**src/rtl/mux_pkg.sv**
```systemverilog
// mux_pkg: shared mode encoding and select-width helper
// for the scanning N-to-1 multiplexer.
package mux_pkg;

   typedef enum logic {
      MODE_MANUAL = 1'b0,
      MODE_SCAN   = 1'b1
   } mode_e;

   function automatic int sel_width(input int n);
      return (n < 2) ? 1 : $clog2(n);
   endfunction

endpackage

```
**src/rtl/mux_next_ch.sv**
```systemverilog
// mux_next_ch: circular priority finder over the enable
// mask, starting at ptr; also flags the highest set bit.
module mux_next_ch
   import mux_pkg::*;
#(
   parameter int N_IN  = 8,
   parameter int SEL_W = 3
) (
   input  logic [N_IN-1:0]  ch_en,
   input  logic [SEL_W-1:0] ptr,
   output logic [SEL_W-1:0] cur,
   output logic             found,
   output logic             is_last
);

   logic [SEL_W-1:0] w_hi;

   // first enabled channel at or after ptr, wrapping at N_IN
   always_comb begin
      int j;
      j     = 0;
      cur   = '0;
      found = 1'b0;
      for (int i = N_IN - 1; i >= 0; i--) begin
         j = int'(ptr) + i;
         if (j >= N_IN)
            j = j - N_IN;
         if (ch_en[SEL_W'(j)]) begin
            cur   = SEL_W'(j);
            found = 1'b1;
         end
      end
   end

   // highest enabled channel marks the end of a sweep
   always_comb begin
      w_hi = '0;
      for (int k = 0; k < N_IN; k++)
         if (ch_en[k])
            w_hi = SEL_W'(k);
   end

   assign is_last = found && (cur == w_hi);

endmodule

```
**src/rtl/mux_scan_nto1.sv**
```systemverilog
// mux_scan_nto1: registered N-to-1 mux, valid/ready output,
// manual or round-robin scan select. Option: MUX_SEL_ERR_EN.
module mux_scan_nto1
   import mux_pkg::*;
#(
   parameter  int N_IN  = 8,
   parameter  int W     = 8,
   localparam int SEL_W = sel_width(N_IN)
) (
   input  logic              clk,
   input  logic              rst,
   input  logic [N_IN*W-1:0] in_data,
   input  logic              mode,
   input  logic [SEL_W-1:0]  sel,
   input  logic [N_IN-1:0]   ch_en,
   input  logic              out_ready,
   output logic [W-1:0]      out_data,
   output logic [SEL_W-1:0]  out_sel,
   output logic              out_valid,
   output logic              scan_wrap
`ifdef MUX_SEL_ERR_EN
   ,
   output logic              sel_err
`endif
);

   logic [W-1:0]     r_data;
   logic [SEL_W-1:0] r_sel;
   logic             r_valid;
   logic [SEL_W-1:0] r_ptr;
   logic             r_wrap;

   logic             w_scan;
   logic             w_load_ok;
   logic             w_has_src;
   logic [SEL_W-1:0] w_cur;
   logic             w_found;
   logic             w_last;
   logic [SEL_W-1:0] w_idx;
   logic [SEL_W-1:0] w_nxt;
   logic [W-1:0]     w_data;

   mux_next_ch #(
      .N_IN  (N_IN),
      .SEL_W (SEL_W)
   ) u_next (
      .ch_en   (ch_en),
      .ptr     (r_ptr),
      .cur     (w_cur),
      .found   (w_found),
      .is_last (w_last)
   );

   assign w_scan    = (mode_e'(mode) == MODE_SCAN);
   assign w_load_ok = !r_valid || out_ready;
   assign w_idx     = w_scan ? w_cur : sel;
   assign w_nxt     = (int'(w_cur) == N_IN - 1) ?
                      '0 : w_cur + SEL_W'(1);

`ifdef MUX_SEL_ERR_EN
   logic w_oor;
   logic r_err;
   assign w_oor     = (int'(sel) >= N_IN);
   assign w_has_src = w_scan ? w_found : !w_oor;
   assign sel_err   = r_err;

   // error pulse on a manual load attempt with bad select
   always_ff @(posedge clk or posedge rst) begin
      if (rst)
         r_err <= 1'b0;
      else
         r_err <= w_load_ok && !w_scan && w_oor;
   end
`else
   assign w_has_src = w_scan ? w_found : 1'b1;
`endif

   // channel data mux; unmatched (out-of-range) index gives 0
   always_comb begin
      w_data = '0;
      for (int k = 0; k < N_IN; k++)
         if (w_idx == SEL_W'(k))
            w_data = in_data[k*W +: W];
   end

   // output beat register, scan pointer and wrap pulse
   always_ff @(posedge clk or posedge rst) begin
      if (rst) begin
         r_data  <= '0;
         r_sel   <= '0;
         r_valid <= 1'b0;
         r_ptr   <= '0;
         r_wrap  <= 1'b0;
      end else begin
         r_wrap <= 1'b0;
         if (!w_scan)
            r_ptr <= '0;
         if (w_load_ok) begin
            if (w_has_src) begin
               r_data  <= w_data;
               r_sel   <= w_idx;
               r_valid <= 1'b1;
               if (w_scan) begin
                  r_ptr  <= w_nxt;
                  r_wrap <= w_last;
               end
            end else begin
               r_valid <= 1'b0;
            end
         end
      end
   end

   assign out_data  = r_data;
   assign out_sel   = r_sel;
   assign out_valid = r_valid;
   assign scan_wrap = r_wrap;

endmodule
```
**config.mk**
```make
export PLATFORM = asap7
export DESIGN_NAME = mux_scan_nto1
export DESIGN_NICKNAME = d
export VERILOG_FILES = /design/src/rtl/mux_pkg.sv /design/src/rtl/mux_next_ch.sv /design/src/rtl/mux_scan_nto1.sv
export SDC_FILE = /design/constraint.sdc
export NUM_CORES = 1
export LEC_CHECK = 0
export BUFFER_PORTS_ARGS = -buffer_cell BUFx2_ASAP7_75t_R
export CAP_MARGIN = 40
export CORE_UTILIZATION = 49
export CORNER = WC
export DETAILED_ROUTE_END_ITERATION = 12
export PLACE_DENSITY = 0.9
export SLEW_MARGIN = 10
export SYNTH_ARGS = -nofsm -noshare
export SYNTH_HDL_FRONTEND = slang
export SYNTH_SLANG_ARGS = --single-unit
```
**constraint.sdc**
```tcl
# times in ps, capacitances in fF
create_clock -name clk -period 750 [get_ports clk]
set_clock_uncertainty 15 [all_clocks]
set_input_delay 112.5 -clock clk [delete_from_list [all_inputs] [get_ports clk]]
set_output_delay 112.5 -clock clk [all_outputs]
set_load 10 [all_outputs]
```
==> flow_summary.toml, run 1 <==
[detailed_routing]
wl_per_cell_um = 2.090
drtPass1Iterations = 4
vias_per_cell = 7.617
drtAntennaViolNets = 0
vias = 4159
drc = 0
drt-initial-drc-count = 118
drt_wl_total_um = 1141

[sta]
hold_viol = 0
fmax_ghz = 1.331
setup_slack_ps = -1.115
drv_slew = 0
tightest_slew_ps = 226.1
min_period_ps = 751.1
max_slew_margin_pct = 29.34
finalSetupTns_ps = -2.129
setup_violations = 3
grt_setup_unrepaired = "yes"
finalCritPeriodShare_pct = 100.1

[clock_network]
cts_sinks = 16
ctsLongestPathBuffers = 2
hold_buffers = 0
cts_root_buffer = "BUFx2"
clkLatencyLatePin_ps = 68
h-tree-depth = 1
clk_pin_slew_ps = 51
cts_tree = "done"
cts_buffers = 3

[die]
core_um2 = 81.31
die_w_um = 11.15
ios = 92
die_h_um = 11.15
start_util_pct = 50.49
die-area_um2 = 124.4
rows = 33

[logic_synthesis]
ys_seq_area_share_pct = 14.77
syn_avg_cell_area_um2 = 0.1128
synth-async-reset-ratio_pct = 100.0
synth.largest_area_cell = "DFFASRHQNx1"
synth_top_area_share_pct = 14.77
yosys-top-cells-area = "DFFASRHQNx1, OA211x2, AND2x2"
ys_types = 43
synth_seq_cells = 16
yosys_warnings = 1
syn_inst = 364
syn_area_um2 = 41.06
ys.flop_type = "DFFASRHQNx1"

[hold_path]
min_path_cells = 3
min_to = "out_valid"
hold_class = "primary input to flip-flop"
min_from = "out_ready"

[worst_setup_path]
path_max_fanout = 34
r2r_start = "r_ptr[1]"
r2r_end = "out_data[5]"
reg2regPathDepth = 12
crit_path_start_kind = "flip-flop"
worstPathArrival_ps = 802
ff2ff_setup_slack_ps = -1
crit_type = "flip-flop to flip-flop"
crit_path_start = "r_ptr[1]"
cp.required_ps = 801
cp-end-kind = "flip-flop"

[global_route]
grt_use_m2_pct = 23.34
grt_pass1_wl_um = 1772
grt_pass1_vias = 3854
grt_usage_pct = 10.74
grt_start_max_net_pins = 35
grt-busiest-layer = "M2"
grt_util_m4_pct = 1.829
use_m3_pct = 22.75
grt_overflow_total = 0

[layout]
fin_cells = 546
area_growth_pct = 23.83
nNetsFinal = 560
drive_above_1_share_pct = 52.50
fillers = 399
diodes = 0
post-route-util_pct = 62.52

[place]
port_buffers = 91
placed_cells = 535
dp_hpwl_um = 931.6
gp_congestion = 0.6258
post-place-ws_ps = -1.500

[status]
violations = "negative setup slack"
outcome = "complete, but fails checks"

[pwr]
powerDensity_mw_per_mm2 = 6838
vdd_ir_drop_max_uv = 1940
p_total_mw = 0.3476
power_leakage_nw = 548.5

[flow_run]
max_cap_viol_count = 0
==> layout by cell type, fill, tap and decap left out, drive strengths merged, types with 5 or more instances in the layout <==
| master | Yosys | layout |
|---|---|---|
| AO32 | 8 | 8 |
| OA21 | 28 | 28 |
| OR3 | 18 | 18 |
| AND4 | 9 | 9 |
| NOR3 | 5 | 5 |
| OA211 | 30 | 30 |
| INV | 35 | 35 |
| DFFASRHQN | 16 | 16 |
| XNOR2 | 8 | 8 |
| BUF | 19 | 120 |
| AO221 | 6 | 6 |
| AO21 | 31 | 31 |
| AND3 | 24 | 24 |
| OR4 | 8 | 8 |
| TIEHI | 1 | 16 |
| NAND2 | 31 | 31 |
| NOR2 | 7 | 7 |
| AND2 | 40 | 40 |
| AOI21 | 5 | 5 |
| OR2 | 6 | 6 |
==> layout make-up <==
class	count	area, um^2	share of cell area (%)
clock buffers	4	0.3937	0.7743
inverters	35	1.545	3.040
multi-input cells	293	31.35	61.66
flip-flops and latches	16	6.065	11.93
well taps	66	1.925	3.785
tie cells	16	0.6998	1.377
repair buffers	116	8.865	17.44
==> cells in the mapped netlist, drive strengths merged, types with 3 or more instances <==
cell type	count
AND2	40
INV	35
AO21	31
NAND2	31
OA211	30
OA21	28
AND3	24
BUF	19
OR3	18
DFFASRHQN	16
AND4	9
AO32	8
OR4	8
XNOR2	8
NOR2	7
AO221	6
OR2	6
AOI21	5
NOR3	5
AO22	4
OA31	4
OAI21	4
AND5	3
NAND3	3
==> layer usage <==
layer  up-vias  wire length [um]
M1        1554                 -
M2        2111               345
M3         421               555
M4          73               172
M5           0                67
M6           0                 0
M7           -                 0
==> per-stage QoR <==
step | cell area, um^2 | hold slack (ps)
4_1_cts | 50.16 | 65.34
6_report | 50.84 | 65.14
3_5_place_dp | 49.62 | 88.68
3_3_place_gp | 49.62 | 88.85
2_1_floorplan | 41.71 | 85.42
5_1_grt | 50.84 | 65.49
==> worst max path at each step <==
stage | to | slack (ps) | cells past startpoint
2_1_floorplan | out_data[4] | 19 | 12
3_3_place_gp | out_data[5] | 5 | 12
3_5_place_dp | out_data[5] | -1 | 12
4_1_cts | out_data[5] | -5 | 12
5_1_grt | out_data[5] | -11 | 12
6_report | out_data[5] | -1 | 12
==> cell families (layout without fill, tap and decap cells) <==
group | after synthesis | after routing | synth area share (%)
and+or+nand+nor | 156 | 156 | 36.26
DFF | 16 | 16 | 14.77
AOI/OAI and AO/OA | 128 | 128 | 36.26
other | 1 | 16 | 0.1065
buffers and inverters | 54 | 155 | 9.091
xor gates and xnor gates | 9 | 9 | 3.516
==> sequential cells by signal, indices dropped and copies added (netlist names) <==
signal	flops
out_data	8
out_sel	3
r_ptr	3
out_valid	1
scan_wrap	1
==> power by group <==
part,leakage (nW),internal (mW),switching [mW]
clock network,6.13,0.00672,0.00710
logic,503,0.140,0.157
registers,39.1,0.0304,0.00595
==> worst max-delay path, stage by stage (launching register included) <==
cell and delay, ps:
DFFASRHQNx1 101, BUFx10 54, NOR2x2 28, XNOR2x2 64
OR3x1 54, OA211x2 68, AO32x1 55, OA31x2 43
OA21x2 50, AND4x2 42, OA21x2 39, OR5x1 81
OA21x2 41
==> timing repair <==
action	CTS	global route
resized for setup	0	7
endpoints found under the setup margin	7	9
pin swaps	0	1
setup buffers	2	5
Note: power is estimated with default switching activity, not from simulation.
==> run 2, diff against run 1 <==
- ABC_AREA: not set -> 1
- CORE_UTILIZATION: 49 -> 50
- PLACE_DENSITY: 0.9 -> 0.91
==> run 2 against run 1 <==
The flow now finishes without violations. Clock power is essentially flat. Register-to-register slack gained 7 ps. Critical path depth increased by 6. Count of clock-buffer cells in the layout unchanged. Sequential share of layout area decreased by 0.77 points. Core utilization grew 3.9 points. Synthesized cell count up 0.27%. First-iteration DRC count down 31%.
==> flow_summary.toml, run 2 <==
[status]
outcome = "complete, no violations"

[global_route]
grt_start_max_net_pins = 27
grt_pass1_wl_um = 1641
grt_pass1_vias = 3681
grt_overflow_total = 0
grt_usage_pct = 10.01

[clock_network]
hold_buffers = 0
cts_root_buffer = "BUFx2"
cts_tree = "done"
ctsLongestPathBuffers = 2
clk_pin_slew_ps = 50
clkLatencyLatePin_ps = 67
h-tree-depth = 1
cts_buffers = 3
cts_sinks = 16

[detailed_routing]
wl_m4_um = 133
wl_per_cell_um = 2.016
drt_wl_total_um = 1133
drt-m2-wl_um = 349
drtPass1Iterations = 4
vias = 3843
vias_per_cell = 6.838
drt-initial-drc-count = 81
drc = 0
drtAntennaViolNets = 0
m3_wirelength_um = 568

[logic_synthesis]
synthAdderAreaFrac_pct = 0
yosys.area_share.simple_pct = 45.10
syn_inst = 365
ys.flop_type = "DFFASRHQNx1"
yosys-top-cells-area = "NAND3x1, DFFASRHQNx1, NOR2x1"
yosys.area_share.xor_xnor_pct = 3.002
ys_seq_area_share_pct = 14.19
ys_types = 34
yosys_warnings = 1
synth_seq_cells = 16
synth.largest_area_cell = "NAND3x1"
synth-async-reset-ratio_pct = 100.0
yosys.cell_count.top_type = "NOR2x1"
synth_comb_area_leader = "simple AND/OR/NAND/NOR gates"
synth_compound_gate_area_share_pct = 26.89
synth_top_area_share_pct = 17.64
syn_avg_cell_area_um2 = 0.1171
synth_common_cells = "NOR2x1, INVx1, NAND3x1"
syn_area_um2 = 42.73

[pwr]
powerDensity_mw_per_mm2 = 6918
p_total_mw = 0.3761
vdd_ir_drop_max_uv = 2804
power_leakage_nw = 531.1

[sta]
finalSetupTns_ps = 0
whs_ps = 57.92
fmax_ghz = 1.344
drv_slew = 0
min_period_ps = 744.1
grt_setup_unrepaired = "yes"
finalCritPeriodShare_pct = 99.22
hold_viol = 0
setup_violations = 0
max_slew_margin_pct = 28.53
tightest_slew_ps = 228.7

[layout]
largest_register_ffs = 8
final_cell_mix = "BUFx2, INVx1, NOR2x1, NAND3x1, OAI21x1"
area_growth_pct = 27.23
diodes = 0
final_area_um2 = 54.37
final_common_cell = "BUFx2"
drive_above_1_share_pct = 39.52
nNetsFinal = 576
fin_cells = 562

[worst_setup_path]
cp.required_ps = 776
ff2ff_setup_slack_ps = 6
worstPathArrival_ps = 770
cp-end-kind = "flip-flop"
path_max_fanout = 7
crit_path_start_kind = "flip-flop"
crit_type = "flip-flop to flip-flop"

[die]
die-area_um2 = 126.4
core_um2 = 81.79
die_h_um = 11.24
start_util_pct = 52.25
die_w_um = 11.24
ios = 92
rows = 33

[flow_run]
max_cap_viol_count = 0

[place]
placed_cells = 535
gp_congestion = 0.5550
dp_hpwl_um = 862
port_buffers = 91
dpl_cell_area_um2 = 51.42

[hold_path]
hold_class = "primary input to flip-flop"
run 2: path summary, 6_finish.rpt:
| path | from | end | depth (start not counted) |
|---|---|---|---|
| min | in_data[13] | out_data[5] | 3 |
| max in group asynchronous | rst | out_sel[0] | 2 |
| min in group asynchronous | rst | out_data[4] | 2 |
| max | r_ptr[0] | out_data[6] | 18 |
| max reg2reg | r_ptr[0] | out_data[6] | 18 |
| min reg2reg | out_data[4] | out_data[4] | 3 |
run 2: where the power goes:
part | leakage, nW | switching (mW) | internal, mW
combinational | 487 | 0.206 | 0.121
clock | 6.13 | 0.00698 | 0.00672
sequential | 38.3 | 0.00391 | 0.0311
total | 531 | 0.217 | 0.158
run 2: stage by stage:
stage | util, % | worst slack (ps)
final | 66.47 | 5.859
after global routing | 66.47 | -13.70
after CTS | 63.69 | 9.318
after detailed placement | 62.87 | -8.536
after global placement | 62.87 | 10.77
after floorplan | - | 16.62
run 2: layout make-up:
type	count	area [um^2]
multi-input combinational	276	32.46
fill	357	27.43
timing repair buffer	131	10.42
sequential	16	6.065
inverter	53	2.406
tap	66	1.925
tie	16	0.6998
clock buffer	4	0.3937
run 2: per-layer routing:
| layer | GRT usage [%] | share of wire [%] | up-vias |
|---|---|---|---|
| M7 | 0 | 0 | - |
| M6 | 0 | 0 | 0 |
| M5 | 4.088 | 7.1 | 0 |
| M4 | 1.646 | 12 | 81 |
| M3 | 21.62 | 50 | 314 |
| M2 | 21.07 | 31 | 1995 |
| M1 | - | - | 1453 |
run 2: logic make-up (layout without fill, tap and decap cells):
logic type      Yosys count  after routing
other cells               1             16
buf+inv                  72            188
compound gates           96             96
simple gates            172            172
xor+xnor                  8              8
flops                    16             16
run 2: worst max-delay path: stages (launching register included):
cell and delay [ps]:
DFFASRHQNx1 111, BUFx6f 42, XOR2x2 75, OAI21x1 39
NAND2x2 35, NAND2x2 23, NAND2x2 28, INVx2 17
OAI21x1 25, INVx1 25, AO21x1 36, NAND2x1 30
AOI21x1 34, AOI21x1 43, BUFx6f 43, NAND3x1 19
NAND2x1 24, NOR3x1 25, AOI21x1 22
run 2: repair_timing:
action	CTS	global route
setup buffers	1	20
gates cloned	0	2
gates resized for setup	8	14
setup endpoints to repair	8	8
pin swaps	0	7
==> run 3, diff against run 2 <==
==> constraint.sdc (replaced) <==
# times in ps, capacitances in fF
create_clock -name clk -period 750 [get_ports clk]
set_clock_uncertainty 15 [all_clocks]
set_input_delay 75 -clock clk [delete_from_list [all_inputs] [get_ports clk]]
set_output_delay 75 -clock clk [all_outputs]
set_load 10 [all_outputs]
==> run 3 against run 2 <==
Combinational power decreased by 4%. Critical path depth unchanged. Fmax increased by 0.71%. Largest power group unchanged. Design area decreased by 2.4%. Highest routed layer unchanged. Critical path type unchanged. Die area unchanged.
==> flow_summary.toml, run 3 (synthesized netlist as in run 2, its figures left out) <==
[clock_network]
cts_buffers = 3
ctsLongestPathBuffers = 2
hold_buffers = 0
cts_tree = "done"
cts_sinks = 16
cts_root_buffer = "BUFx2"
clkLatencyLatePin_ps = 65
h-tree-depth = 1
clk_pin_slew_ps = 47

[detailed_routing]
vias = 3705
drc = 0
vias_per_cell = 6.749
wl_m4_um = 127
drt_wl_total_um = 1050
drt-initial-drc-count = 85
drtPass1Iterations = 4
m3_wirelength_um = 528
drtAntennaViolNets = 0
wl_per_cell_um = 1.913
drt-m2-wl_um = 340

[die]
ios = 92
die_w_um = 11.24
rows = 33
start_util_pct = 52.25
core_um2 = 81.79
die_h_um = 11.24
die-area_um2 = 126.4

[pwr]
power.switching_mw = 0.2092
power_leakage_nw = 510.8
p_int_mw = 0.1520
netSwitchingFraction_pct = 57.84
p_comb_share_pct = 86.8
seq_power_share_pct = 9.6
clock_power_share_pct = 3.7
powerDensity_mw_per_mm2 = 6818
vdd_ir_drop_max_uv = 2812

[worst_setup_path]
reg2regPathDepth = 18
crit_path_start_kind = "flip-flop"
path_max_fanout = 14
worstPathArrival_ps = 764
crit_type = "flip-flop to flip-flop"
cp-endpoint = "out_data[1]"
crit_path_start = "r_ptr[0]"
r2r_end = "out_data[1]"
r2r_start = "r_ptr[0]"
cp-end-kind = "flip-flop"
ff2ff_setup_slack_ps = 11
cp.required_ps = 775

[place]
port_buffers = 91
placed_cells = 535
gp_congestion = 0.5483
dp_hpwl_um = 859.9

[sta]
fmax_ghz = 1.353
tightest_slew_ps = 223.0
setup_violations = 0
whs_ps = 21.63
max_slew_margin_pct = 30.31
min_period_ps = 738.9
finalCritPeriodShare_pct = 98.52
hold_viol = 0
drv_slew = 0

[layout]
diodes = 0
final_cell_mix = "BUFx2, NOR2x1, INVx1"
nNetsFinal = 563
largest_register_ffs = 8
area_growth_pct = 24.16
drive_above_1_share_pct = 36.02
fin_cells = 549
final_common_cell = "BUFx2"

[hold_path]
hold_class = "primary input to flip-flop"

[global_route]
grt_pass1_vias = 3471
grt_util_m4_pct = 2.066
use_m3_pct = 21.03
grt_start_max_net_pins = 27
grt_use_m2_pct = 21.74
grt_overflow_total = 0
grt-busiest-layer = "M2"
grt_pass1_wl_um = 1627
grt_usage_pct = 9.955

[flow_run]
max_cap_viol_count = 0

[status]
outcome = "complete, no violations"
-- run 3: power by group through the flow --
stage	clock network, mW	registers, mW	logic [mW]
final	0.0133	0.0346	0.314
after detailed placement	0	0.0353	0.298
after floorplan	0	0.0355	0.261
after CTS	0.0130	0.0346	0.300
after global placement	0	0.0352	0.292
after global routing	0.0135	0.0349	0.326
-- run 3: area by class of cell --
type                       count  area (um^2)
tap                           66        1.925
inverter                      53        2.377
sequential                    16        6.065
timing repair buffer         118        9.550
tie                           16       0.6998
multi-input combinational    276        32.05
clock buffer                   4       0.3937
fill                         391        28.74
-- run 3: worst max-delay path: stages (launching register included) --
cell and delay (ps):
DFFASRHQNx1 100, BUFx6f 43, XOR2x2 77, BUFx6f 36
OAI21x1 16, AOI21x1 22, NOR2x1 27, BUFx2 41
NAND2x1 27, NAND2x1 22, AO21x1 38, NAND2x1 31
AOI21x1 35, AOI21x1 32, BUFx6f 46, NAND3x1 24
NAND3x1 29, NOR2x1 23, AOI21x1 20
-- run 3: worst min-delay path by stage --
stage | from | endpoint | slack, ps | cells after the start
after floorplan | in_data[17] | out_data[1] | 73 | 2
after global placement | out_data[4] | out_data[4] | 87 | 3
after detailed placement | out_data[0] | out_data[0] | 88 | 3
after CTS | in_data[15] | out_data[7] | 24 | 3
after global routing | in_data[15] | out_data[7] | 25 | 3
final | in_data[15] | out_data[7] | 22 | 3
-- run 3: metrics by stage --
step / worst slack (ps) / area (um^2) / setup TNS [ps] / utilization (%) / power, mW
after CTS: 1.251 / 51.98 / 0 / 63.55 / 0.3479
after floorplan: 16.62 / 43.39 / 0 / - / 0.2968
after detailed placement: -9.958 / 51.42 / -18.15 / 62.87 / 0.3329
after global routing: -5.578 / 53.06 / -25.24 / 64.87 / 0.3743
after global placement: 9.397 / 51.42 / 0 / 62.87 / 0.3275
final: 11.10 / 53.06 / 0 / 64.87 / 0.3617
-- run 3: routing by layer --
layer | part of all wire (%) | up-vias
M3 | 50 | 315
M1 | - | 1427
M2 | 32 | 1896
M5 | 5.1 | 0
M7 | 0 | -
M6 | 0 | 0
M4 | 12 | 67
-- run 3: timing repair --
item                                    4_1_cts  5_1_grt
endpoints found under the setup margin        8        8
cloned                                        0        0
pin swaps                                     0        2
setup buffers                                 0       10
gates resized for setup                       7        4
